$ cat config.mk
export PLATFORM = asap7
export DESIGN_NAME = uart_cmd_rx
export DESIGN_NICKNAME = d
export VERILOG_FILES = /design/src/rtl/uart_cmd_rx.sv
export SDC_FILE = /design/constraint.sdc
export NUM_CORES = 1
export LEC_CHECK = 0
export ABC_AREA = 1
export BUFFER_PORTS_ARGS = -buffer_cell BUFx2_ASAP7_75t_R
export CAP_MARGIN = 20
export CORE_UTILIZATION = 45
export CORNER = TC
export CTS_CLUSTER_DIAMETER = 25
export CTS_CLUSTER_SIZE = 25
export DETAILED_ROUTE_END_ITERATION = 10
export PLACE_DENSITY_LB_ADDON = 0.15
export SYNTH_ARGS = -nofsm -noshare
export SYNTH_HDL_FRONTEND = slang
export SYNTH_SLANG_ARGS = --single-unit
$ cat constraint.sdc
# times in ps, capacitances in fF
create_clock -name clk -period 550 [get_ports clk]
set_clock_uncertainty 5 [all_clocks]
set_input_delay 55 -clock clk [delete_from_list [all_inputs] [get_ports clk]]
set_output_delay 55 -clock clk [all_outputs]
set_load 2 [all_outputs]
$ cat src/rtl/uart_cmd_rx.sv
// uart_cmd_rx: 8N1 UART receiver delivering bytes over valid/ready with frame-error and overrun pulses
module uart_cmd_rx #(
  parameter int CLK_FREQ_HZ = 50_000_000,
  parameter int BAUD        = 115200
) (
  input  logic       clk,
  input  logic       rst,
  input  logic       uart_rxd,
  input  logic       rx_ready,
  output logic [7:0] rx_data,
  output logic       rx_valid,
  output logic       frame_err,
  output logic       overrun,
  output logic       rx_busy
);
  localparam int CLKS_PER_BIT = CLK_FREQ_HZ / BAUD;
  localparam int HALF_BIT     = CLKS_PER_BIT / 2;
  localparam int CW           = $clog2(CLKS_PER_BIT);
  localparam logic [CW-1:0] BIT_LAST  = CW'(CLKS_PER_BIT - 1);
  localparam logic [CW-1:0] HALF_LAST = CW'(HALF_BIT - 1);

  typedef enum logic [2:0] {IDLE, START, DATA, STOP, WAIT_IDLE} state_t;

  state_t        state_q, state_d;
  logic [CW-1:0] cnt_q, cnt_d;
  logic [2:0]    bit_idx_q, bit_idx_d;
  logic [7:0]    shift_q, shift_d;
  logic [1:0]    sync_q;
  logic [7:0]    rx_data_q, rx_data_d;
  logic          rx_valid_q, rx_valid_d;
  logic          frame_err_q, overrun_q, overrun_d, rx_busy_q;
  logic          deliver, ferr, load, rxd_s;

  assign rxd_s     = sync_q[1];
  assign rx_data   = rx_data_q;
  assign rx_valid  = rx_valid_q;
  assign frame_err = frame_err_q;
  assign overrun   = overrun_q;
  assign rx_busy   = rx_busy_q;

  // Next-state: sample mid-bit, shift LSB first, then hand the byte to the holding register
  always_comb begin
    state_d   = state_q;
    cnt_d     = cnt_q + 1'b1;
    bit_idx_d = bit_idx_q;
    shift_d   = shift_q;
    deliver   = 1'b0;
    ferr      = 1'b0;
    case (state_q)
      IDLE: begin
        cnt_d   = '0;
        state_d = rxd_s ? IDLE : START;
      end
      START: if (cnt_q == HALF_LAST) begin
        cnt_d     = '0;
        bit_idx_d = '0;
        state_d   = rxd_s ? IDLE : DATA;
      end
      DATA: if (cnt_q == BIT_LAST) begin
        cnt_d     = '0;
        shift_d   = {rxd_s, shift_q[7:1]};
        bit_idx_d = bit_idx_q + 3'd1;
        state_d   = (bit_idx_q == 3'd7) ? STOP : DATA;
      end
      STOP: if (cnt_q == BIT_LAST) begin
        cnt_d   = '0;
        deliver = rxd_s;
        ferr    = ~rxd_s;
        state_d = rxd_s ? IDLE : WAIT_IDLE;
      end
      WAIT_IDLE: begin
        cnt_d   = '0;
        state_d = rxd_s ? IDLE : WAIT_IDLE;
      end
      default: begin
        cnt_d   = '0;
        state_d = IDLE;
      end
    endcase
    load       = deliver & (~rx_valid_q | rx_ready);
    rx_valid_d = load | (rx_valid_q & ~rx_ready);
    rx_data_d  = load ? shift_q : rx_data_q;
    overrun_d  = deliver & rx_valid_q & ~rx_ready;
  end

  // State, counters, synchronizer and registered outputs
  always_ff @(posedge clk) begin
    if (rst) begin
      state_q     <= IDLE;
      cnt_q       <= '0;
      bit_idx_q   <= '0;
      shift_q     <= '0;
      sync_q      <= 2'b11;
      rx_data_q   <= '0;
      rx_valid_q  <= 1'b0;
      frame_err_q <= 1'b0;
      overrun_q   <= 1'b0;
      rx_busy_q   <= 1'b0;
    end else begin
      state_q     <= state_d;
      cnt_q       <= cnt_d;
      bit_idx_q   <= bit_idx_d;
      shift_q     <= shift_d;
      sync_q      <= {sync_q[0], uart_rxd};
      rx_data_q   <= rx_data_d;
      rx_valid_q  <= rx_valid_d;
      frame_err_q <= ferr;
      overrun_q   <= overrun_d;
      rx_busy_q   <= (state_q != IDLE);
    end
  end
endmodule

$ cat asap7_excerpts/config.mk
# Some lines of asap7/config.mk
# The design's config.mk overrides what is set with ?=.
export DONT_USE_CELLS          = *x1p*_ASAP7* *xp*_ASAP7*
export DONT_USE_CELLS          += SDF* ICG*
export IO_PLACER_H             ?= M4
export IO_PLACER_V             ?= M5
export MIN_ROUTING_LAYER       ?= M2
export MIN_CLK_ROUTING_LAYER   ?= M4
export MAX_ROUTING_LAYER       ?= M7
$ cat asap7_excerpts/tech.lef
# Some lines of asap7/lef/asap7_tech_1x_201209.lef
LAYER M2
  TYPE ROUTING ;
  DIRECTION HORIZONTAL ;
  WIDTH 0.018 ;
  PITCH 0.045 0.036 ;
END M2
LAYER M3
  TYPE ROUTING ;
  DIRECTION VERTICAL ;
  PITCH 0.036 ;
  WIDTH 0.018 ;
END M3
LAYER M4
  TYPE ROUTING ;
  DIRECTION HORIZONTAL ;
  PITCH 0.048 ;
  WIDTH 0.024 ;
END M4
LAYER M5
  TYPE ROUTING ;
  DIRECTION VERTICAL ;
  PITCH 0.048 ;
  WIDTH 0.024 ;
END M5
LAYER M6
  TYPE ROUTING ;
  DIRECTION HORIZONTAL ;
  PITCH 0.064 ;
  WIDTH 0.032 ;
END M6
LAYER M7
  TYPE ROUTING ;
  DIRECTION VERTICAL ;
  PITCH 0.064 ;
  WIDTH 0.032 ;
  TYPE ROUTING ;
  DIRECTION VERTICAL ;
END M7
# Some lines of asap7/lef/asap7sc7p5t_28_R_1x_220121a.lef
SITE asap7sc7p5t
  CLASS CORE ;
  SIZE 0.054 BY 0.270 ;
END asap7sc7p5t
$ cat asap7_excerpts/setRC.tcl
# Some lines of asap7/setRC.tcl
# Resistance in kohm and capacitance in fF, per um of wire. Final timing uses extracted values instead.
set_layer_rc -layer M2 -resistance 4.62311E-02 -capacitance 1.84542E-01
set_layer_rc -layer M3 -resistance 3.63251E-02 -capacitance 1.53955E-01
set_layer_rc -layer M4 -resistance 2.03083E-02 -capacitance 1.89434E-01
set_layer_rc -layer M5 -resistance 1.93005E-02 -capacitance 1.71593E-01
set_layer_rc -layer M6 -resistance 1.18619E-02 -capacitance 1.76146E-01
set_layer_rc -layer M7 -resistance 1.25311E-02 -capacitance 1.47030E-01
set_wire_rc -signal -resistance 3.23151E-02 -capacitance 1.73323E-01
set_wire_rc -clock -resistance 5.13971E-02 -capacitance 1.44549E-01
$ cat asap7_excerpts/cells.lib
/* An excerpt, not the whole library; the values are those that the flow read. Cells: for some kinds
   of gate, the type with the most total area after synthesis of the first run. It also covers part
   of the worst setup path after layout of the first run. Some of that path's arcs have their delay
   table, with only the index points near the path's slews and loads. All files have the units and
   conditions of the first. Other cells, attributes and tables are omitted. */
/* asap7/lib/NLDM/asap7sc7p5t_AO_RVT_TT_nldm_211120.lib.gz */
library (asap7sc7p5t_AO_RVT_TT_nldm_211120) {
  delay_model : table_lookup;
  capacitive_load_unit (1,ff);
  leakage_power_unit : "1pW";
  time_unit : "1ps";
  voltage_unit : "1V";
  nom_temperature : 25;
  nom_voltage : 0.7;
  operating_conditions (PVT_0P7V_25C) {
    process : 1;
    temperature : 25;
    voltage : 0.7;
  }
  cell (AOI21x1_ASAP7_75t_R) {
    area : 0.11664;
    leakage_power () {
      value : 126.959;
    }
    pin (Y) {
      direction : output;
      function : "(!A1 * !B) + (!A2 * !B)";
      max_capacitance : 23.04;
    }
    pin (A1) {
      direction : input;
      capacitance : 1.11252;
    }
    pin (A2) {
      direction : input;
      capacitance : 0.963289;
    }
    pin (B) {
      direction : input;
      capacitance : 1.13437;
    }
  }
}
/* asap7/lib/NLDM/asap7sc7p5t_INVBUF_RVT_TT_nldm_220122.lib.gz */
library (asap7sc7p5t_INVBUF_RVT_TT_nldm_211120) {
  lu_table_template (delay_template_7x7_x1) {
    variable_1 : input_net_transition;
    variable_2 : total_output_net_capacitance;
  }
  cell (INVx1_ASAP7_75t_R) {
    area : 0.04374;
    pin (Y) {
      direction : output;
      function : "!A";
      max_capacitance : 46.08;
      timing () {
        related_pin : "A";
        timing_sense : negative_unate;
        timing_type : combinational;
        cell_rise (delay_template_7x7_x1) {
          index_1 ("40, 80");
          index_2 ("0.72, 1.44");
          values ( \
            "15.6899, 20.6986", \
            "21.0838, 28.1233" \
          );
        }
      }
    }
    pin (A) {
      direction : input;
      capacitance : 0.619928;
    }
  }
}
/* asap7/lib/NLDM/asap7sc7p5t_OA_RVT_TT_nldm_211120.lib.gz */
library (asap7sc7p5t_OA_RVT_TT_nldm_211120) {
  cell (OAI21x1_ASAP7_75t_R) {
    area : 0.11664;
    leakage_power () {
      value : 140.085;
    }
    pin (Y) {
      direction : output;
      function : "(!A1 * !A2) + (!B)";
      max_capacitance : 46.08;
    }
    pin (A1) {
      direction : input;
      capacitance : 1.1124;
    }
    pin (A2) {
      direction : input;
      capacitance : 0.952497;
    }
    pin (B) {
      direction : input;
      capacitance : 1.25069;
    }
  }
}
/* asap7/lib/NLDM/asap7sc7p5t_SEQ_RVT_TT_nldm_220123.lib */
library (asap7sc7p5t_SEQ_RVT_TT_nldm_220123) {
  lu_table_template (delay_template_7x7) {
    variable_1 : input_net_transition;
    variable_2 : total_output_net_capacitance;
  }
  cell (DFFHQNx1_ASAP7_75t_R) {
    area : 0.2916;
    leakage_power () {
      value : 229.737;
    }
    pin (QN) {
      direction : output;
      function : "IQN";
      max_capacitance : 46.08;
      timing () {
        related_pin : "CLK";
        timing_sense : non_unate;
        timing_type : rising_edge;
        cell_fall (delay_template_7x7) {
          index_1 ("10, 20, 40, 80");
          index_2 ("5.76, 11.52");
          values ( \
            "73.1098, 93.7363", \
            "76.3841, 97.0178", \
            "82.014, 102.663", \
            "89.7627, 110.403" \
          );
        }
      }
    }
    pin (CLK) {
      direction : input;
      capacitance : 0.474736;
    }
    pin (D) {
      direction : input;
      capacitance : 0.558822;
    }
    ff (IQN,IQNN) {
      clocked_on : "CLK";
      next_state : "!D";
    }
  }
}
/* asap7/lib/NLDM/asap7sc7p5t_SIMPLE_RVT_TT_nldm_211120.lib.gz */
library (asap7sc7p5t_SIMPLE_RVT_TT_nldm_211120) {
  lu_table_template (delay_template_7x7_x1) {
    variable_1 : input_net_transition;
    variable_2 : total_output_net_capacitance;
  }
  cell (AND3x1_ASAP7_75t_R) {
    area : 0.08748;
    pin (Y) {
      direction : output;
      function : "(A * B * C)";
      max_capacitance : 46.08;
      timing () {
        related_pin : "A";
        timing_sense : positive_unate;
        timing_type : combinational;
        cell_fall (delay_template_7x7_x1) {
          index_1 ("20, 40, 80");
          index_2 ("1.44, 2.88");
          values ( \
            "21.6271, 26.5199", \
            "26.3348, 31.3535", \
            "32.7589, 37.8929" \
          );
        }
      }
    }
    pin (A) {
      direction : input;
      capacitance : 0.589755;
    }
    pin (B) {
      direction : input;
      capacitance : 0.553015;
    }
    pin (C) {
      direction : input;
      capacitance : 0.55229;
    }
  }
  cell (NAND3x1_ASAP7_75t_R) {
    area : 0.16038;
    leakage_power () {
      value : 116.986;
    }
    pin (Y) {
      direction : output;
      function : "(!A) + (!B) + (!C)";
      max_capacitance : 46.08;
      timing () {
        related_pin : "A";
        timing_sense : negative_unate;
        timing_type : combinational;
        cell_rise (delay_template_7x7_x1) {
          index_1 ("10, 20, 40, 80");
          index_2 ("11.52, 23.04, 46.08");
          values ( \
            "55.0743, 100.603, 191.537", \
            "58.6012, 104.261, 195.142", \
            "65.9822, 111.641, 202.353", \
            "81.1488, 126.105, 217.32" \
          );
        }
      }
    }
    pin (A) {
      direction : input;
      capacitance : 1.29358;
    }
    pin (B) {
      direction : input;
      capacitance : 1.26033;
    }
    pin (C) {
      direction : input;
      capacitance : 1.208;
    }
  }
  cell (NOR2x1_ASAP7_75t_R) {
    area : 0.08748;
    pin (Y) {
      direction : output;
      function : "(!A * !B)";
      max_capacitance : 46.08;
      timing () {
        related_pin : "B";
        timing_sense : negative_unate;
        timing_type : combinational;
        cell_fall (delay_template_7x7_x1) {
          index_1 ("10, 20, 40, 80, 160, 320");
          index_2 ("0.72, 1.44, 2.88");
          values ( \
            "9.06089, 11.5417, 16.4448", \
            "11.6821, 14.8341, 19.867", \
            "15.2783, 19.5744, 26.2043", \
            "20.1884, 25.9605, 35.1044", \
            "26.9752, 34.8514, 47.2917", \
            "36.3657, 47.0843, 63.6853" \
          );
        }
      }
    }
    pin (A) {
      direction : input;
      capacitance : 1.00136;
    }
    pin (B) {
      direction : input;
      capacitance : 1.01718;
    }
  }
}
### Word level (Yosys, flattened, before mapping)

Cells that the tools add are included.

| word-level totals | value |
|---|---|
| register bits after elaboration | 37 |
| output and inout port bits | 12 |

| operators by class | value |
|---|---|
| add/subtract/negate cells | 2 |
| equality and inequality tests | 10 |
| muxes and demuxes | 16 |
| bitwise logic cells | 11 |
| reductions and logical operators | 8 |

Operators with widths:

| cell | count |
|---|---|
| 2-to-1 mux 3 bit | 6 |
| 2-to-1 mux 9 bit | 2 |
| one-hot mux 9 bit (2 select lines) | 1 |
| one-hot mux 3 bit (5 select lines) | 1 |
| adder 9 x 1 -> 9 bit (second input constant) | 1 |
| == test 9 x 8 -> 1 bit (second input constant) | 1 |
| == test 9 bit (second input constant) | 1 |
| == test 3 x 2 -> 1 bit (second input constant) | 2 |
| == test 3 bit (second input constant) | 2 |
| != test 2 bit (second input constant) | 3 |
| one-hot mux 3 bit (2 select lines) | 1 |
| AND reduction 3 bit | 2 |
| inverter 1 bit | 5 |
| bitwise AND 1 bit | 4 |
| 2-to-1 mux 1 bit | 4 |
| adder 3 x 1 -> 3 bit (second input constant) | 1 |
| == test 3 x 1 -> 1 bit (second input constant) | 1 |
| zero test 3 bit | 1 |
| nonzero test 3 bit | 1 |
| OR reduction 3 bit | 1 |
| 2-to-1 mux 2 bit | 1 |
| OR 1 bit | 2 |
| AND reduction 2 bit | 1 |
| nonzero test 2 bit | 1 |
| OR reduction 2 bit | 1 |

### Longest topological paths before layout

Gate-level depths: netlist of the first run.

| depth | value |
|---|---|
| depth after elaboration | 5 |
| mapped depth | 8 |
| mapped depth without buffers | 7 |

### Worst setup path before layout of the first run

No wires, ideal clock.

| path | value |
|---|---|
| kind | register to register |
| start | register cnt_q[0] |
| end | register cnt_q[8] |
| data arrival time | 235.8 ps |
| slack | 289.8 ps |
| cell stages (with the launch flop) | 8 |
| clock period less this slack | 260.2 ps |
| path through | DFFHQNx1 > NOR2x2 > NAND2x1 > NOR2x1 > NAND2x1 > NOR3x1 > XOR2x2 > NOR2x2 |

| on the way | value |
|---|---|
| word-level cells in the longest chain between the ends | 3 |
| elaborated cells on any way between the ends | 6 |

RTL lines:

| item | line | text |
|---|---|---|
| from (decl) | 25 | `logic [CW-1:0] cnt_q, cnt_d;` |
| from (signal assigned) | 101 | `cnt_q <= cnt_d;` |
| adder 9 x 1 -> 9 bit (tied with other cells) | 44 | `cnt_d = cnt_q + 1'b1;` |
| 2-to-1 mux 9 bit, on equally long branches | 54, 59, 65 |  |
| one-hot mux 9 bit (2 select lines) * | 49 | `case (state_q)` |

Mark *: on every way between the ends. The rest lies on a longest branch, timed or not.
A chain may end at the register's enable or synchronous reset.

### Worst setup path after layout of the first run

| path | value |
|---|---|
| start | register cnt_q[1] |
| end | register shift_q[7] |

| on the way | value |
|---|---|
| word-level cells in the longest chain between the ends | 2 |

RTL lines:

| item | line | text |
|---|---|---|
| == test 9 bit | 59 | `DATA: if (cnt_q == BIT_LAST) begin` |
| AND reduction 2 bit (no source line) | -- |  |
| to (signal assigned) | 103 | `shift_q <= shift_d;` |
| to (decl) | 27 | `logic [7:0] shift_q, shift_d;` |

Every way passes these cells.

### The excerpt's cells in the synthesized netlist of the first run

Cells by type:

| library cell | count | area (µm²) |
|---|---|---|
| DFFHQNx1 | 37 | 10.789 |
| AOI21x1 | 20 | 2.333 |
| OAI21x1 | 19 | 2.216 |
| NAND3x1 | 13 | 2.085 |
| INVx1 | 41 | 1.793 |
| NOR2x1 | 11 | 0.962 |
| AND3x1 | 8 | 0.700 |
| other types (23) | 72 | 8.806 |
| all cells | 221 | 29.685 |

### Worst setup path after layout of the first run, arc by arc

Extracted parasitics: loads include the wires, and delays are computed at the effective capacitance, not at the whole load.

| launch | value |
|---|---|
| kind | register to register |
| launch clock arrival | 50.2 ps |

Arc by arc:

| library cell | timing arc | transitions | wire delay to the input (ps) | input transition (ps) | fanout | output load (fF) | arc delay (ps) |
|---|---|---|---|---|---|---|---|
| DFFHQNx1 | CLK to QN | rise to fall | 0.0 | 30.6 | 5 | 6.25 | 81.0 |
| INVx1 | A to Y | fall to rise | 0.3 | 57.9 | 1 | 1.07 | 20.9 |
| NOR2x1 | B to Y | rise to fall | 0.1 | 23.8 | 2 | 1.64 | 16.4 |
| AND3x1 | A to Y | fall to fall | 0.1 | 30.5 | 3 | 2.60 | 28.0 |
| NAND3x1 | A to Y | fall to rise | 0.2 | 21.7 | 21 | 21.84 | 97.7 |
| NOR2x1 | B to Y | rise to fall | 1.6 | 214.1 | 1 | 0.94 | 32.9 |
| AOI211x1 | B to Y | fall to rise | 0.1 | 38.5 | 1 | 0.64 | 19.4 |

| at the end point | value |
|---|---|
| data arrival time | 348.8 ps |
| data required time | 582.4 ps |
| slack | 233.6 ps |

==> tab_implementation.tex, run 1 <==
\begin{tabular}{lr}
\hline
Metric & Value \\
\hline
\multicolumn{2}{l}{\textbf{Status}} \\
\quad Status & finished, final reports clean \\
\multicolumn{2}{l}{\textbf{STA}} \\
\quad Transition time at the pin with the least slew margin & 214 ps \\
\quad Number of hold-slack violations in the final timing report & 0 \\
\quad Final TNS setup & 0 ps \\
\quad Ratio of final minimum period to clock period & 57.5\% \\
\quad Smallest hold slack & 17.1 ps \\
\quad Number of setup violations in the final report & 0 \\
\quad Slack of the critical path & 234 ps \\
\quad Headroom to the max-slew limit & 33.0\% \\
\quad Minimum clock period after layout & around 320 ps \\
\quad Top achievable clock speed & 3.16 GHz \\
\quad RSZ-0062 raised after global routing & false \\
\quad Pins over their slew limit & 0 \\
\multicolumn{2}{l}{\textbf{Die}} \\
\quad Floorplan die width & 10.1 um \\
\quad \# rows & 29 \\
\quad Number of top-level pins & 16 \\
\quad Initial core utilization & 47.1\% \\
\quad Std-Cell Core Area & 63.0 sq um \\
\quad Die Y-Extent & between 10 and 15 um \\
\quad DIE AREA & 102 sq um \\
\multicolumn{2}{l}{\textbf{Setup path}} \\
\quad Critical path type & register to register \\
\quad R2r startpoint & cnt\_q[1] \\
\quad Worst reg2reg setup slack & 234 ps \\
\quad Worst path required time & 582 ps \\
\quad Worst-path maximum fanout & 21 \\
\quad Type of element capturing the critical path & register \\
\quad Kind of launch point of the worst setup path & register \\
\quad Number of cell instances on the worst register-to-register path & 6 \\
\quad Crit Reg-Reg Endpoint & shift\_q[7] \\
\quad Data arrival, critical path & roughly 350 ps \\
\multicolumn{2}{l}{\textbf{Worst hold path}} \\
\quad Startpoint of the worst hold path & uart\_rxd \\
\quad Type of the tightest min-delay check & input port to register \\
\quad Worst hold endpoint & sync\_q[0] \\
\quad Worst hold path stage count & 2 \\
\multicolumn{2}{l}{\textbf{Detailed routing}} \\
\quad Number of search-and-repair iterations in the first detailed-routing pass & 3 \\
\quad Number of vias after detailed routing & between 1500 and 2000 \\
\quad First-iteration detailed-routing DRC count & 14 \\
\quad DR WL M4 & 28 um \\
\quad Routed length per placed instance & $\sim$1.3 um \\
\quad Via-to-Cell Ratio & about 5.6 \\
\quad Antenna viol nets, final & 0 \\
\quad DRC violation count after routing & 0 \\
\quad M3 routed WL & around 170 um \\
\quad Wire length on M2 & approximately 180 um \\
\quad Final Routed Wirelength & 388 um \\
\multicolumn{2}{l}{\textbf{Clocking}} \\
\quad Clock latency on the worst-skew pair & $\sim$53 ps \\
\quad H-Tree Level Count & 2 \\
\quad Max Root-Sink Buffers & 2 \\
\quad Clock Root Buffer & BUFx2\_ASAP7\_75t\_R \\
\quad Number of gates resized after cts & 0 \\
\quad Clock slew at reported path FFs & 31 ps \\
\quad TritonCTS clock tree & built \\
\quad Number of sinks handled by clock tree synthesis & 37 \\
\quad Number of buffers inserted during clock tree synthesis & 5 \\
\quad Hold-fix buffer count after cts & 0 \\
\quad Number of post-CTS setup repair buffers & 0 \\
\multicolumn{2}{l}{\textbf{Cells and area}} \\
\quad Antenna diode instance count & 0 \\
\quad Final instance area & 32.3 sq um \\
\quad Layout Area Growth over Synthesis & 8.84\% \\
\quad Net total in the final layout & 239 \\
\quad Ratio of cells with drive above 1 in the final layout & 24.2\% \\
\quad Final cell count without fillers & 294 \\
\quad Final core utilization & between 50\% and 60\% \\
\multicolumn{2}{l}{\textbf{Placement}} \\
\quad Placed insts & 286 \\
\quad Final HPWL from detailed placement & 310 um \\
\quad Worst setup timing slack at the placement stage & 236 ps \\
\quad Area post-placement & 31.7 sq um \\
\quad Count of port buffers added during placement & 15 \\
\quad Final weighted congestion in routability-driven placement & 0.566 \\
\multicolumn{2}{l}{\textbf{GRT}} \\
\quad All-Layer GR Usage & under 10\% \\
\quad Largest net degree at the start of global routing & 22 \\
\quad Global-route wire length before repair & 689 um \\
\quad Number of global-route vias before repair & 1599 \\
\quad Global-route congestion overflow total & 0 \\
\multicolumn{2}{l}{\textbf{Synth}} \\
\quad Most frequent cell after synthesis & INVx1\_ASAP7\_75t\_R \\
\quad Post-Syn Nets & 225 \\
\quad Largest cells by area after synthesis & DFFHQNx1\_ASAP7\_75t\_R 36\%, AOI21x1\_ASAP7\_75t\_R 7.9\%, OAI21x1\_ASAP7\_75t\_R 7.5\%, NAND3x1\_ASAP7\_75t\_R 7.0\%, INVx1\_ASAP7\_75t\_R 6.0\% \\
\quad Proportion of synthesized chip area in sequential cells & between 30\% and 40\% \\
\quad Top cell type by total area after synthesis & DFFHQNx1\_ASAP7\_75t\_R \\
\quad Post-Synthesis Cell Area & 29.7 sq um \\
\quad Commonest cells in the netlist & 41 x INVx1\_ASAP7\_75t\_R, 37 x DFFHQNx1\_ASAP7\_75t\_R, 20 x AOI21x1\_ASAP7\_75t\_R, 19 x OAI21x1\_ASAP7\_75t\_R, 16 x NAND2x1\_ASAP7\_75t\_R \\
\quad Ys Warns & 1 \\
\quad Post-synth ARST share & 0\% \\
\quad Prevailing post-synth register cell & DFFHQNx1\_ASAP7\_75t\_R \\
\quad Flip-flop and latch count after synthesis & 37 \\
\quad Area share of the largest cell type after synthesis & roughly 36\% \\
\quad Number of distinct library cells after synthesis & 30 \\
\quad Mean instance size in the synthesized netlist & 0.134 sq um \\
\quad Cells after Synth & 221 \\
\multicolumn{2}{l}{\textbf{Power}} \\
\quad Final Power & $\sim$140 uW \\
\quad Logic pwr share & 12.9\% \\
\quad Power per Cell Area & 4400 nW/um\^{}2 \\
\quad VDD IR-drop max & 1.11 mV \\
\quad Seq pwr share & between 50 and 60\% \\
\quad Switching part of the total power & 27.4\% \\
\quad Switching power & 39.0 uW \\
\quad Cell-internal power & 103 uW \\
\quad Clock power share & 28.8\% \\
\quad Static power due to leakage & 26.5 nW \\
\multicolumn{2}{l}{\textbf{Job}} \\
\quad Maximum capacitance violations & 0 \\
\hline
\end{tabular}
power by group through the flow:
stage / Combinational [mW] / Sequential [mW] / Clock, mW
after detailed placement: 0.0184 / 0.0866 / 0
after global placement: 0.0185 / 0.0866 / 0
after floorplan: 0.0166 / 0.0864 / 0
after CTS: 0.0184 / 0.0829 / 0.0423
final: 0.0183 / 0.0830 / 0.0410
after global routing: 0.0191 / 0.0830 / 0.0444
sequential cells by signal, summed over array words and instances (netlist names):
signal     cells
rx_data        8
frame_err      1
state_q        3
sync_q         2
bit_idx_q      3
rx_busy        1
shift_q        8
rx_valid       1
cnt_q          9
overrun        1
cells in the final DEF, fill, tap and decap left out, types with 4 or more instances in the layout:
cell type / instances
NOR2x2_ASAP7_75t_R: 10
NOR2x1_ASAP7_75t_R: 11
DFFHQNx1_ASAP7_75t_R: 37
BUFx2_ASAP7_75t_R: 21
OAI21x1_ASAP7_75t_R: 19
AND2x2_ASAP7_75t_R: 5
AOI21x1_ASAP7_75t_R: 20
INVx1_ASAP7_75t_R: 41
NAND3x1_ASAP7_75t_R: 13
AND3x1_ASAP7_75t_R: 8
XOR2x2_ASAP7_75t_R: 7
NAND2x1_ASAP7_75t_R: 16
AO21x1_ASAP7_75t_R: 5
NOR3x1_ASAP7_75t_R: 4
per-layer routing:
metal	vias to the layer above	global-route usage, %	share of wire, %
M7	-	0	0
M6	0	0	0
M5	0	1.65	2.6
M4	14	2.11	7.2
M3	55	8.93	43
M2	844	13.0	47
M1	727	-	-
critical path, cell delays in order, from the launching register on:
cell and delay [ps]:
DFFHQNx1_ASAP7_75t_R 81, INVx1_ASAP7_75t_R 21, NOR2x1_ASAP7_75t_R 16, AND3x1_ASAP7_75t_R 28
NAND3x1_ASAP7_75t_R 98, NOR2x1_ASAP7_75t_R 33, AOI211x1_ASAP7_75t_R 19
logic make-up (layout without fill, tap and decap cells):
family | after synthesis | in the layout | synth area share [%]
AND/OR/NAND/NOR | 77 | 77 | 31.4
buffers and inverters | 50 | 65 | 8.99
AO/OA/AOI/OAI | 49 | 49 | 19.0
flip-flops | 37 | 37 | 36.3
XOR/XNOR | 8 | 8 | 4.32
worst max-delay path by stage:
stage          slack (ps)          to  depth (start not counted)     start
2_1_floorplan         290    cnt_q[8]                          7  cnt_q[0]
3_3_place_gp          238  shift_q[7]                          6  cnt_q[1]
3_5_place_dp          236  shift_q[7]                          6  cnt_q[1]
4_1_cts               231  shift_q[7]                          6  cnt_q[1]
5_1_grt               220  shift_q[7]                          6  cnt_q[1]
6_report              234  shift_q[7]                          6  cnt_q[1]
final cells by class:
type	instances	area, sq um
Fill cell	334	30.7
Multi-Input combinational cell	134	16.2
Sequential cell	37	10.8
Inverter	42	1.88
Tap cell	58	1.69
Timing Repair Buffer	15	1.09
Clock buffer	7	0.554
Clock inverter	1	0.0729
No activity file was read; power rests on OpenSTA's default activity.
==> run 2, diff against run 1 <==
--- a/config.mk
+++ b/config.mk
@@ -5,7 +5,7 @@
 export SDC_FILE = /design/constraint.sdc
 export NUM_CORES = 1
 export LEC_CHECK = 0
-export ABC_AREA = 1
+export ABC_AREA = 0
 export BUFFER_PORTS_ARGS = -buffer_cell BUFx2_ASAP7_75t_R
 export CAP_MARGIN = 20
 export CORE_UTILIZATION = 45
==> constraint.sdc (replaced) <==
# times in ps, capacitances in fF
create_clock -name clk -period 300 [get_ports clk]
set_clock_uncertainty 5 [all_clocks]
set_input_delay 30 -clock clk [delete_from_list [all_inputs] [get_ports clk]]
set_output_delay 30 -clock clk [all_outputs]
set_load 2 [all_outputs]
==> run 2 against run 1 <==
Against the previous run: die area decreased by 17%; sequential cell count unchanged; combinational power increased by 47%; hold slack worse by 14 ps; largest cell class is now flip-flops and latches; first-iteration DRC count is 140% higher; sequential power up 84%; synthesized cell count shrank 19%; critical path depth stayed put; power grew 93%.
==> tab_implementation.tex, run 2 <==
\begin{tabular}{lr}
\hline
Metric & Value \\
\hline
\multicolumn{2}{l}{\textbf{Status}} \\
\quad Status & finished, final reports clean \\
\multicolumn{2}{l}{\textbf{Detailed routing}} \\
\quad DR WL M4 & 23 um (-18\%) \\
\quad Wire length on M2 & 148 um (-18\%) \\
\quad M3 routed WL & 183 um (+9.6\%) \\
\quad Number of vias after detailed routing & 1539 (-6.2\%) \\
\quad DRC violation count after routing & 0 (unchanged) \\
\quad Final Routed Wirelength & 371 um (-4.4\%) \\
\quad Routed length per placed instance & 1.43 um (+8.1\%) \\
\quad Number of search-and-repair iterations in the first detailed-routing pass & 3 (unchanged) \\
\quad First-iteration detailed-routing DRC count & 34 (+20) \\
\quad Antenna viol nets, final & 0 (unchanged) \\
\quad Uppermost layer routed & M5 \\
\quad Via-to-Cell Ratio & 5.92 (+6.1\%) \\
\multicolumn{2}{l}{\textbf{Power}} \\
\quad Power per Cell Area & 10100 nW/um\^{}2 (+130\%) \\
\quad Cell-internal power & 210 uW (+100\%) \\
\quad VDD IR-drop max & 2.26 mV (+100\%) \\
\quad Clock power share & 34.8\% (+6.0 points) \\
\quad Seq pwr share & 55.4\% (-2.9 points) \\
\quad Switching power & 65.0 uW (+67\%) \\
\quad Static power due to leakage & 26.8 nW (+1.2\%) \\
\quad Logic pwr share & 9.8\% (-3.1 points) \\
\quad Switching part of the total power & 23.6\% (-3.8 points) \\
\multicolumn{2}{l}{\textbf{GRT}} \\
\quad Global-route congestion overflow total & 0 (unchanged) \\
\quad Global-route wire length before repair & 601 um (-13\%) \\
\quad Largest net degree at the start of global routing & 21 (-4.5\%) \\
\quad All-Layer GR Usage & 5.41\% (+0.18 points) \\
\quad Number of global-route vias before repair & 1450 (-9.3\%) \\
\multicolumn{2}{l}{\textbf{Placement}} \\
\quad Final HPWL from detailed placement & 261 um (-16\%) \\
\quad Count of port buffers added during placement & 15 (unchanged) \\
\quad Area post-placement & 26.1 sq um (-18\%) \\
\quad Placed insts & 248 (-13\%) \\
\quad Final weighted congestion in routability-driven placement & 0.509 (-10\%) \\
\quad Worst setup timing slack at the placement stage & 14.4 ps (-222 ps) \\
\multicolumn{2}{l}{\textbf{STA}} \\
\quad Headroom to the max-slew limit & 82.2\% (+49 points) \\
\quad Pins over their slew limit & 0 (unchanged) \\
\quad Final TNS setup & 0 ps (unchanged) \\
\quad Number of hold-slack violations in the final timing report & 0 (unchanged) \\
\quad RSZ-0062 raised after global routing & false \\
\quad Number of setup violations in the final report & 0 (unchanged) \\
\quad Ratio of final minimum period to clock period & 96.0\% (+38 points) \\
\quad Slack of the critical path & 12.1 ps (-221 ps) \\
\quad Minimum clock period after layout & 288 ps (-28.5 ps) \\
\quad Smallest hold slack & 3.15 ps (-14.0 ps) \\
\quad Transition time at the pin with the least slew margin & 57.0 ps (-157 ps) \\
\quad Top achievable clock speed & 3.47 GHz (+9.9\%) \\
\multicolumn{2}{l}{\textbf{Clocking}} \\
\quad Number of buffers inserted during clock tree synthesis & 5 (unchanged) \\
\quad Number of sinks handled by clock tree synthesis & 37 (unchanged) \\
\quad H-Tree Level Count & 2 (unchanged) \\
\quad Clock slew at reported path FFs & 36 ps (+5 ps) \\
\quad Clock latency on the worst-skew pair & 52 ps (about the same) \\
\quad Max Root-Sink Buffers & 2 (unchanged) \\
\quad TritonCTS clock tree & built \\
\quad Clock Root Buffer & BUFx2\_ASAP7\_75t\_R \\
\multicolumn{2}{l}{\textbf{Job}} \\
\quad Maximum capacitance violations & 0 (unchanged) \\
\multicolumn{2}{l}{\textbf{Synth}} \\
\quad Most frequent cell after synthesis & DFFHQNx1\_ASAP7\_75t\_R \\
\quad Post-synth ARST share & 0\% (unchanged) \\
\quad Prevailing post-synth register cell & DFFHQNx1\_ASAP7\_75t\_R \\
\quad Cells after Synth & 179 (-19\%) \\
\quad Mean instance size in the synthesized netlist & 0.131 sq um (-2.4\%) \\
\quad Flip-flop and latch count after synthesis & 37 (unchanged) \\
\quad Proportion of synthesized chip area in sequential cells & 46.0\% (+9.6 points) \\
\quad Top cell type by total area after synthesis & DFFHQNx1\_ASAP7\_75t\_R \\
\quad Number of distinct library cells after synthesis & 27 (-10\%) \\
\quad Post-Syn Nets & 183 (-19\%) \\
\quad Area share of the largest cell type after synthesis & 46.0\% (+9.6 points) \\
\quad Largest cells by area after synthesis & DFFHQNx1\_ASAP7\_75t\_R 46\%, OA211x2\_ASAP7\_75t\_R 9.4\%, NAND2x1\_ASAP7\_75t\_R 8.6\%, INVx1\_ASAP7\_75t\_R 5.6\%, AND3x1\_ASAP7\_75t\_R 3.0\% \\
\quad Ys Warns & 1 (unchanged) \\
\quad Commonest cells in the netlist & 37 x DFFHQNx1\_ASAP7\_75t\_R, 30 x INVx1\_ASAP7\_75t\_R, 23 x NAND2x1\_ASAP7\_75t\_R, 19 x OA211x2\_ASAP7\_75t\_R \\
\quad Post-Synthesis Cell Area & 23.5 sq um (-21\%) \\
\multicolumn{2}{l}{\textbf{Cells and area}} \\
\quad Footprint of the multi-input gates & 10.6 sq um (-35\%) \\
\quad Most common library cell in the layout ignoring fill and taps & DFFHQNx1\_ASAP7\_75t\_R \\
\quad Sequential Area & 10.8 sq um (+0.14\%) \\
\quad Layout Area Growth over Synthesis & 16.3\% \\
\quad Final cell count without fillers & 260 (-12\%) \\
\quad Final instance area & 27.3 sq um (-16\%) \\
\quad Flip-flop count of the largest register, all copies and words added & 9 (unchanged) \\
\quad Net total in the final layout & 211 (-12\%) \\
\quad Total of fill cells in the finished design & 284 (-15\%) \\
\quad Largest reg by FF count & cnt\_q \\
\quad Ratio of cells with drive above 1 in the final layout & 39.4\% (+15 points) \\
\quad Leading cell types in the layout, fill and taps excluded & 36 x DFFHQNx1\_ASAP7\_75t\_R, 30 x INVx1\_ASAP7\_75t\_R, 24 x BUFx2\_ASAP7\_75t\_R, 23 x NAND2x1\_ASAP7\_75t\_R, 19 x OA211x2\_ASAP7\_75t\_R \\
\quad Antenna diode instance count & 0 (unchanged) \\
\multicolumn{2}{l}{\textbf{Die}} \\
\quad Die Y-Extent & 9.22 um (-8.9\%) \\
\quad Floorplan die width & 9.22 um (-8.9\%) \\
\quad Std-Cell Core Area & 50.4 sq um (-20\%) \\
\quad \# rows & 26 (-10\%) \\
\quad Initial core utilization & 46.5\% (-0.59 points) \\
\quad DIE AREA & 85.0 sq um (-17\%) \\
\quad Number of top-level pins & 16 (unchanged) \\
\multicolumn{2}{l}{\textbf{Setup path}} \\
\quad Critical path type & register to register \\
\quad Critical path cell sequence & INVx2 -> OR5x1 -> OR5x1 -> BUFx3 -> OR2x2 -> OA211x2 \\
\quad Worst path required time & 344 ps (-238 ps) \\
\quad Kind of launch point of the worst setup path & register \\
\quad Worst-path maximum fanout & 13 (-38\%) \\
\quad Type of element capturing the critical path & register \\
\quad Data arrival, critical path & 332 ps (-17 ps) \\
\quad CP dominant cell by count & OR5x1\_ASAP7\_75t\_R \\
\quad Standard cell with the maximum stage delay on the critical path & DFFHQNx1\_ASAP7\_75t\_R \\
\quad CP max stage delay & 64 ps (-33 ps) \\
\multicolumn{2}{l}{\textbf{Worst hold path}} \\
\quad Type of the tightest min-delay check & input port to register \\
\hline
\end{tabular}
## run 2: cell types whose count changed after synthesis, moves of 7 or more
cell                 change
OR2x2_ASAP7_75t_R        +7
NAND2x1_ASAP7_75t_R      +7
INVx1_ASAP7_75t_R       -11
OA211x2_ASAP7_75t_R     +18
NAND3x1_ASAP7_75t_R     -13
AOI21x1_ASAP7_75t_R     -17
NOR2x2_ASAP7_75t_R      -10
OAI21x1_ASAP7_75t_R     -16
## run 2: power by group through the flow
stage | Clock [mW] | Combinational (mW) | Sequential [mW]
final | 0.0957 | 0.0269 | 0.153
after global routing | 0.101 | 0.0283 | 0.153
after CTS | 0.0970 | 0.0270 | 0.153
after detailed placement | 0 | 0.0262 | 0.159
after global placement | 0 | 0.0260 | 0.159
after floorplan | 0 | 0.0231 | 0.158
## run 2: path summary, 6_finish.rpt
path	from	end	slack (ps)	cells after the start
worst min register to register	sync_q[0]	sync_q[1]	39	1
worst max-delay path	cnt_q[6]	rx_data[2]	12	6
worst min-delay path	rst	state_q[1]	3	3
worst max register to register	cnt_q[6]	rx_data[2]	12	6
## run 2: cell families (layout without fill, tap and decap cells)
logic type	Yosys count	after routing	share of synthesized area, %
AO/OA/AOI/OAI	29	29	14.1
flip-flops	37	37	46.0
XOR/XNOR	4	4	2.73
AND/OR/NAND/NOR	71	71	28.2
buffers and inverters	38	67	9.01
## run 2: cell type report
cell class | instances | area share, %
well taps | 52 | 5.56
multi-input cells | 104 | 38.7
flip-flops and latches | 37 | 39.6
repair buffers | 28 | 8.02
inverters | 31 | 5.02
clock buffers | 8 | 3.10
## run 2: stage by stage
| step | utilization (%) | total power, mW |
|---|---|---|
| 4_1_cts | 53.9 | 0.277 |
| 2_1_floorplan | - | 0.182 |
| 6_report | 54.1 | 0.275 |
| 3_3_place_gp | 51.8 | 0.185 |
| 5_1_grt | 54.1 | 0.282 |
| 3_5_place_dp | 51.8 | 0.185 |
## run 2: repair_timing
| action | in CTS | in global routing |
|---|---|---|
| endpoints found under the hold margin | 4 | 0 |
| hold buffers | 3 | 0 |
| gates resized for setup | 0 | 1 |
| setup buffers | 0 | 1 |
| setup endpoints to repair | 0 | 1 |
## run 2: metal layers
layer	vias up	GRT usage, %
M1	647	-
M2	810	11.5
M3	64	10.7
M4	18	1.90
M5	0	2.24
M6	0	0
M7	-	0
## run 2: worst max-delay path: cells and delay by family (launching register included)
family	cells	cell delay [ps]
AND/OR/NAND/NOR	3	140
flip-flops	1	64
buffers and inverters	2	40
AO/OA/AOI/OAI	1	34
==> run 3, diff against run 2 <==
--- a/config.mk
+++ b/config.mk
@@ -8,6 +8,7 @@
 export ABC_AREA = 0
 export BUFFER_PORTS_ARGS = -buffer_cell BUFx2_ASAP7_75t_R
 export CAP_MARGIN = 20
+export CORE_ASPECT_RATIO = 0.9
 export CORE_UTILIZATION = 45
 export CORNER = TC
 export CTS_CLUSTER_DIAMETER = 25
==> run 3 against run 2 <==
Against the previous run: sequential cell count did not move; clock power rose by 9%; first-iteration DRC count fell by 21%; highest routed layer unchanged.
==> tab_implementation.tex, run 3 (same netlist as run 2, synthesis figures left out) <==
\begin{tabular}{lr}
\hline
Metric & Value \\
\hline
\multicolumn{2}{l}{\textbf{STA}} \\
\quad Minimum clock period after layout & 290 ps (+2.40 ps) \\
\quad Slack of the critical path & 9.69 ps (-2.40 ps) \\
\quad Ratio of final minimum period to clock period & 96.8\% (+0.80 points) \\
\quad Headroom to the max-slew limit & 82.5\% (+0.34 points) \\
\quad Pins over their slew limit & 0 (unchanged) \\
\quad Transition time at the pin with the least slew margin & 55.9 ps (-1.09 ps) \\
\quad Number of setup violations in the final report & 0 (unchanged) \\
\quad Top achievable clock speed & 3.44 GHz (-0.83\%) \\
\quad RSZ-0062 raised after global routing & false \\
\quad Number of hold-slack violations in the final timing report & 0 (unchanged) \\
\quad Final TNS setup & 0 ps (unchanged) \\
\multicolumn{2}{l}{\textbf{Power}} \\
\quad Final Power & 285 uW (+3.4\%) \\
\quad VDD IR-drop max & 3.72 mV (+65\%) \\
\quad Power per Cell Area & 10400 nW/um\^{}2 (+3.3\%) \\
\quad Static power due to leakage & 26.9 nW (+0.37\%) \\
\multicolumn{2}{l}{\textbf{Clocking}} \\
\quad Number of gates resized after cts & 0 (unchanged) \\
\quad Clock Root Buffer & BUFx2\_ASAP7\_75t\_R \\
\quad Number of buffers inserted during clock tree synthesis & 5 (unchanged) \\
\quad TritonCTS clock tree & built \\
\quad Clock latency on the worst-skew pair & 52 ps (about the same) \\
\quad Clock slew at reported path FFs & 34 ps (-2 ps) \\
\quad H-Tree Level Count & 2 (unchanged) \\
\quad Max Root-Sink Buffers & 2 (unchanged) \\
\quad Number of sinks handled by clock tree synthesis & 37 (unchanged) \\
\multicolumn{2}{l}{\textbf{GRT}} \\
\quad All-Layer GR Usage & 5.91\% (+0.50 points) \\
\quad Number of global-route vias before repair & 1500 (+3.4\%) \\
\quad Global-route congestion overflow total & 0 (unchanged) \\
\quad Largest net degree at the start of global routing & 21 (unchanged) \\
\quad Global-route wire length before repair & 641 um (+6.7\%) \\
\multicolumn{2}{l}{\textbf{Status}} \\
\quad Status & finished, final reports clean \\
\multicolumn{2}{l}{\textbf{Die}} \\
\quad \# rows & 25 (-3.8\%) \\
\quad DIE AREA & 85.0 sq um (about the same) \\
\quad Floorplan die width & 9.61 um (+4.2\%) \\
\quad Std-Cell Core Area & 51.0 sq um (+1.2\%) \\
\quad Die Y-Extent & 8.85 um (-4.0\%) \\
\quad Number of top-level pins & 16 (unchanged) \\
\quad Initial core utilization & 46.0\% (-0.56 points) \\
\multicolumn{2}{l}{\textbf{Detailed routing}} \\
\quad First-iteration detailed-routing DRC count & 27 (-21\%) \\
\quad Routed length per placed instance & 1.39 um (-2.5\%) \\
\quad Number of vias after detailed routing & 1539 (unchanged) \\
\quad Number of search-and-repair iterations in the first detailed-routing pass & 4 (+1) \\
\quad Final Routed Wirelength & 359 um (-3.2\%) \\
\quad DRC violation count after routing & 0 (unchanged) \\
\quad Via-to-Cell Ratio & 5.97 (+0.78\%) \\
\quad Antenna viol nets, final & 0 (unchanged) \\
\multicolumn{2}{l}{\textbf{Placement}} \\
\quad Worst setup timing slack at the placement stage & 12.7 ps (-1.76 ps) \\
\quad Area post-placement & 26.1 sq um (-0.22\%) \\
\quad Placed insts & 246 (-0.81\%) \\
\quad Count of port buffers added during placement & 15 (unchanged) \\
\quad Final weighted congestion in routability-driven placement & 0.507 (-0.29\%) \\
\quad Final HPWL from detailed placement & 266 um (+1.8\%) \\
\multicolumn{2}{l}{\textbf{Cells and area}} \\
\quad Net total in the final layout & 211 (unchanged) \\
\quad Largest reg by FF count & cnt\_q \\
\quad Final instance area & 27.3 sq um (+0.11\%) \\
\quad Leading cell types in the layout, fill and taps excluded & 37 x DFFHQNx1\_ASAP7\_75t\_R, 30 x INVx1\_ASAP7\_75t\_R, 25 x BUFx2\_ASAP7\_75t\_R, 23 x NAND2x1\_ASAP7\_75t\_R, 19 x OA211x2\_ASAP7\_75t\_R \\
\quad Flip-flop count of the largest register, all copies and words added & 9 (unchanged) \\
\quad Layout Area Growth over Synthesis & 16.4\% \\
\quad Final cell count without fillers & 258 (-0.77\%) \\
\quad Ratio of cells with drive above 1 in the final layout & 38.9\% (-0.48 points) \\
\quad Antenna diode instance count & 0 (unchanged) \\
\quad Most common library cell in the layout ignoring fill and taps & DFFHQNx1\_ASAP7\_75t\_R \\
\multicolumn{2}{l}{\textbf{Setup path}} \\
\quad Critical path cell sequence & OR5x1 -> OR5x1 -> BUFx3 -> OR2x2 -> OA211x2 \\
\quad Worst-path maximum fanout & 13 (unchanged) \\
\quad CP dominant cell by count & OR5x1\_ASAP7\_75t\_R \\
\quad Worst path required time & 346 ps (+2 ps) \\
\quad R2r startpoint & cnt\_q[7] \\
\quad Data arrival, critical path & 336 ps (+4 ps) \\
\quad Number of cell instances on the worst register-to-register path & 5 (-1) \\
\quad Crit Reg-Reg Endpoint & rx\_data[2] \\
\quad Critical path type & register to register \\
\quad Standard cell with the maximum stage delay on the critical path & OR5x1\_ASAP7\_75t\_R \\
\quad CP max stage delay & 70 ps (+6 ps) \\
\quad Type of element capturing the critical path & register \\
\quad Worst reg2reg setup slack & 10 ps (-2 ps) \\
\quad Kind of launch point of the worst setup path & register \\
\multicolumn{2}{l}{\textbf{Worst hold path}} \\
\quad Worst hold path stage count & 3 (unchanged) \\
\quad Type of the tightest min-delay check & input port to register \\
\quad Startpoint of the worst hold path & rst \\
\quad Worst hold endpoint & state\_q[1] \\
\multicolumn{2}{l}{\textbf{Job}} \\
\quad Maximum capacitance violations & 0 (unchanged) \\
\hline
\end{tabular}
## run 3: changes by cell type in the layout (fill, tap and decap cells not counted)
cell                  previous run  this run
DFFHQNx2_ASAP7_75t_R             1         0
BUFx24_ASAP7_75t_R               0         1
BUFx10_ASAP7_75t_R               2         0
BUFx2_ASAP7_75t_R               24        25
DFFHQNx1_ASAP7_75t_R            36        37
## run 3: routing by layer
layer,vias up,track usage [%],wire [um]
M3,53,10.1,158
M2,828,14.2,163
M6,0,0,0
M4,11,2.78,27
M7,-,0,0
M1,647,-,-
M5,0,2.09,10
## run 3: per-stage QoR
step	utilization [%]	hold WS, ps
global route	53.5	1.55
floorplan	-	33.3
finish	53.5	5.82
CTS	53.3	4.63
detailed placement	51.1	41.9
global placement	51.1	40.9
## run 3: worst max-delay path, delay by kind of cell (launching register included)
family,cells,cell delay [ps]
flip-flops,1,69
AND/OR/NAND/NOR,3,147
AO/OA/AOI/OAI,1,34
buffers and inverters,1,31
## run 3: worst max-delay path by stage
stage          slack [ps]         end  cells after the start      from
2_1_floorplan          20  rx_data[7]                      6  cnt_q[6]
3_3_place_gp           18  rx_data[2]                      6  cnt_q[3]
3_5_place_dp           13  rx_data[0]                      6  cnt_q[3]
4_1_cts                 8  rx_data[0]                      6  cnt_q[3]
5_1_grt                 4  rx_data[2]                      6  cnt_q[1]
6_report               10  rx_data[2]                      5  cnt_q[7]
## run 3: cell type report
cell class / count / area, sq um
inverter: 31 / 1.37
sequential: 37 / 10.8
timing repair buffer: 28 / 2.19
tap: 50 / 1.46
fill: 275 / 23.7
clock buffer: 8 / 0.948
multi-input combinational: 104 / 10.6
## run 3: what timing repair did
action	in CTS	in global routing
endpoints found under the hold margin	4	0
setup buffers	0	1
hold buffers	3	0
setup endpoints to repair	0	2
## run 3: power breakdown
part	switching (mW)	internal, mW
sequential	0.00178	0.150
clock	0.0477	0.0565
combinational	0.0157	0.0135
total	0.0652	0.220
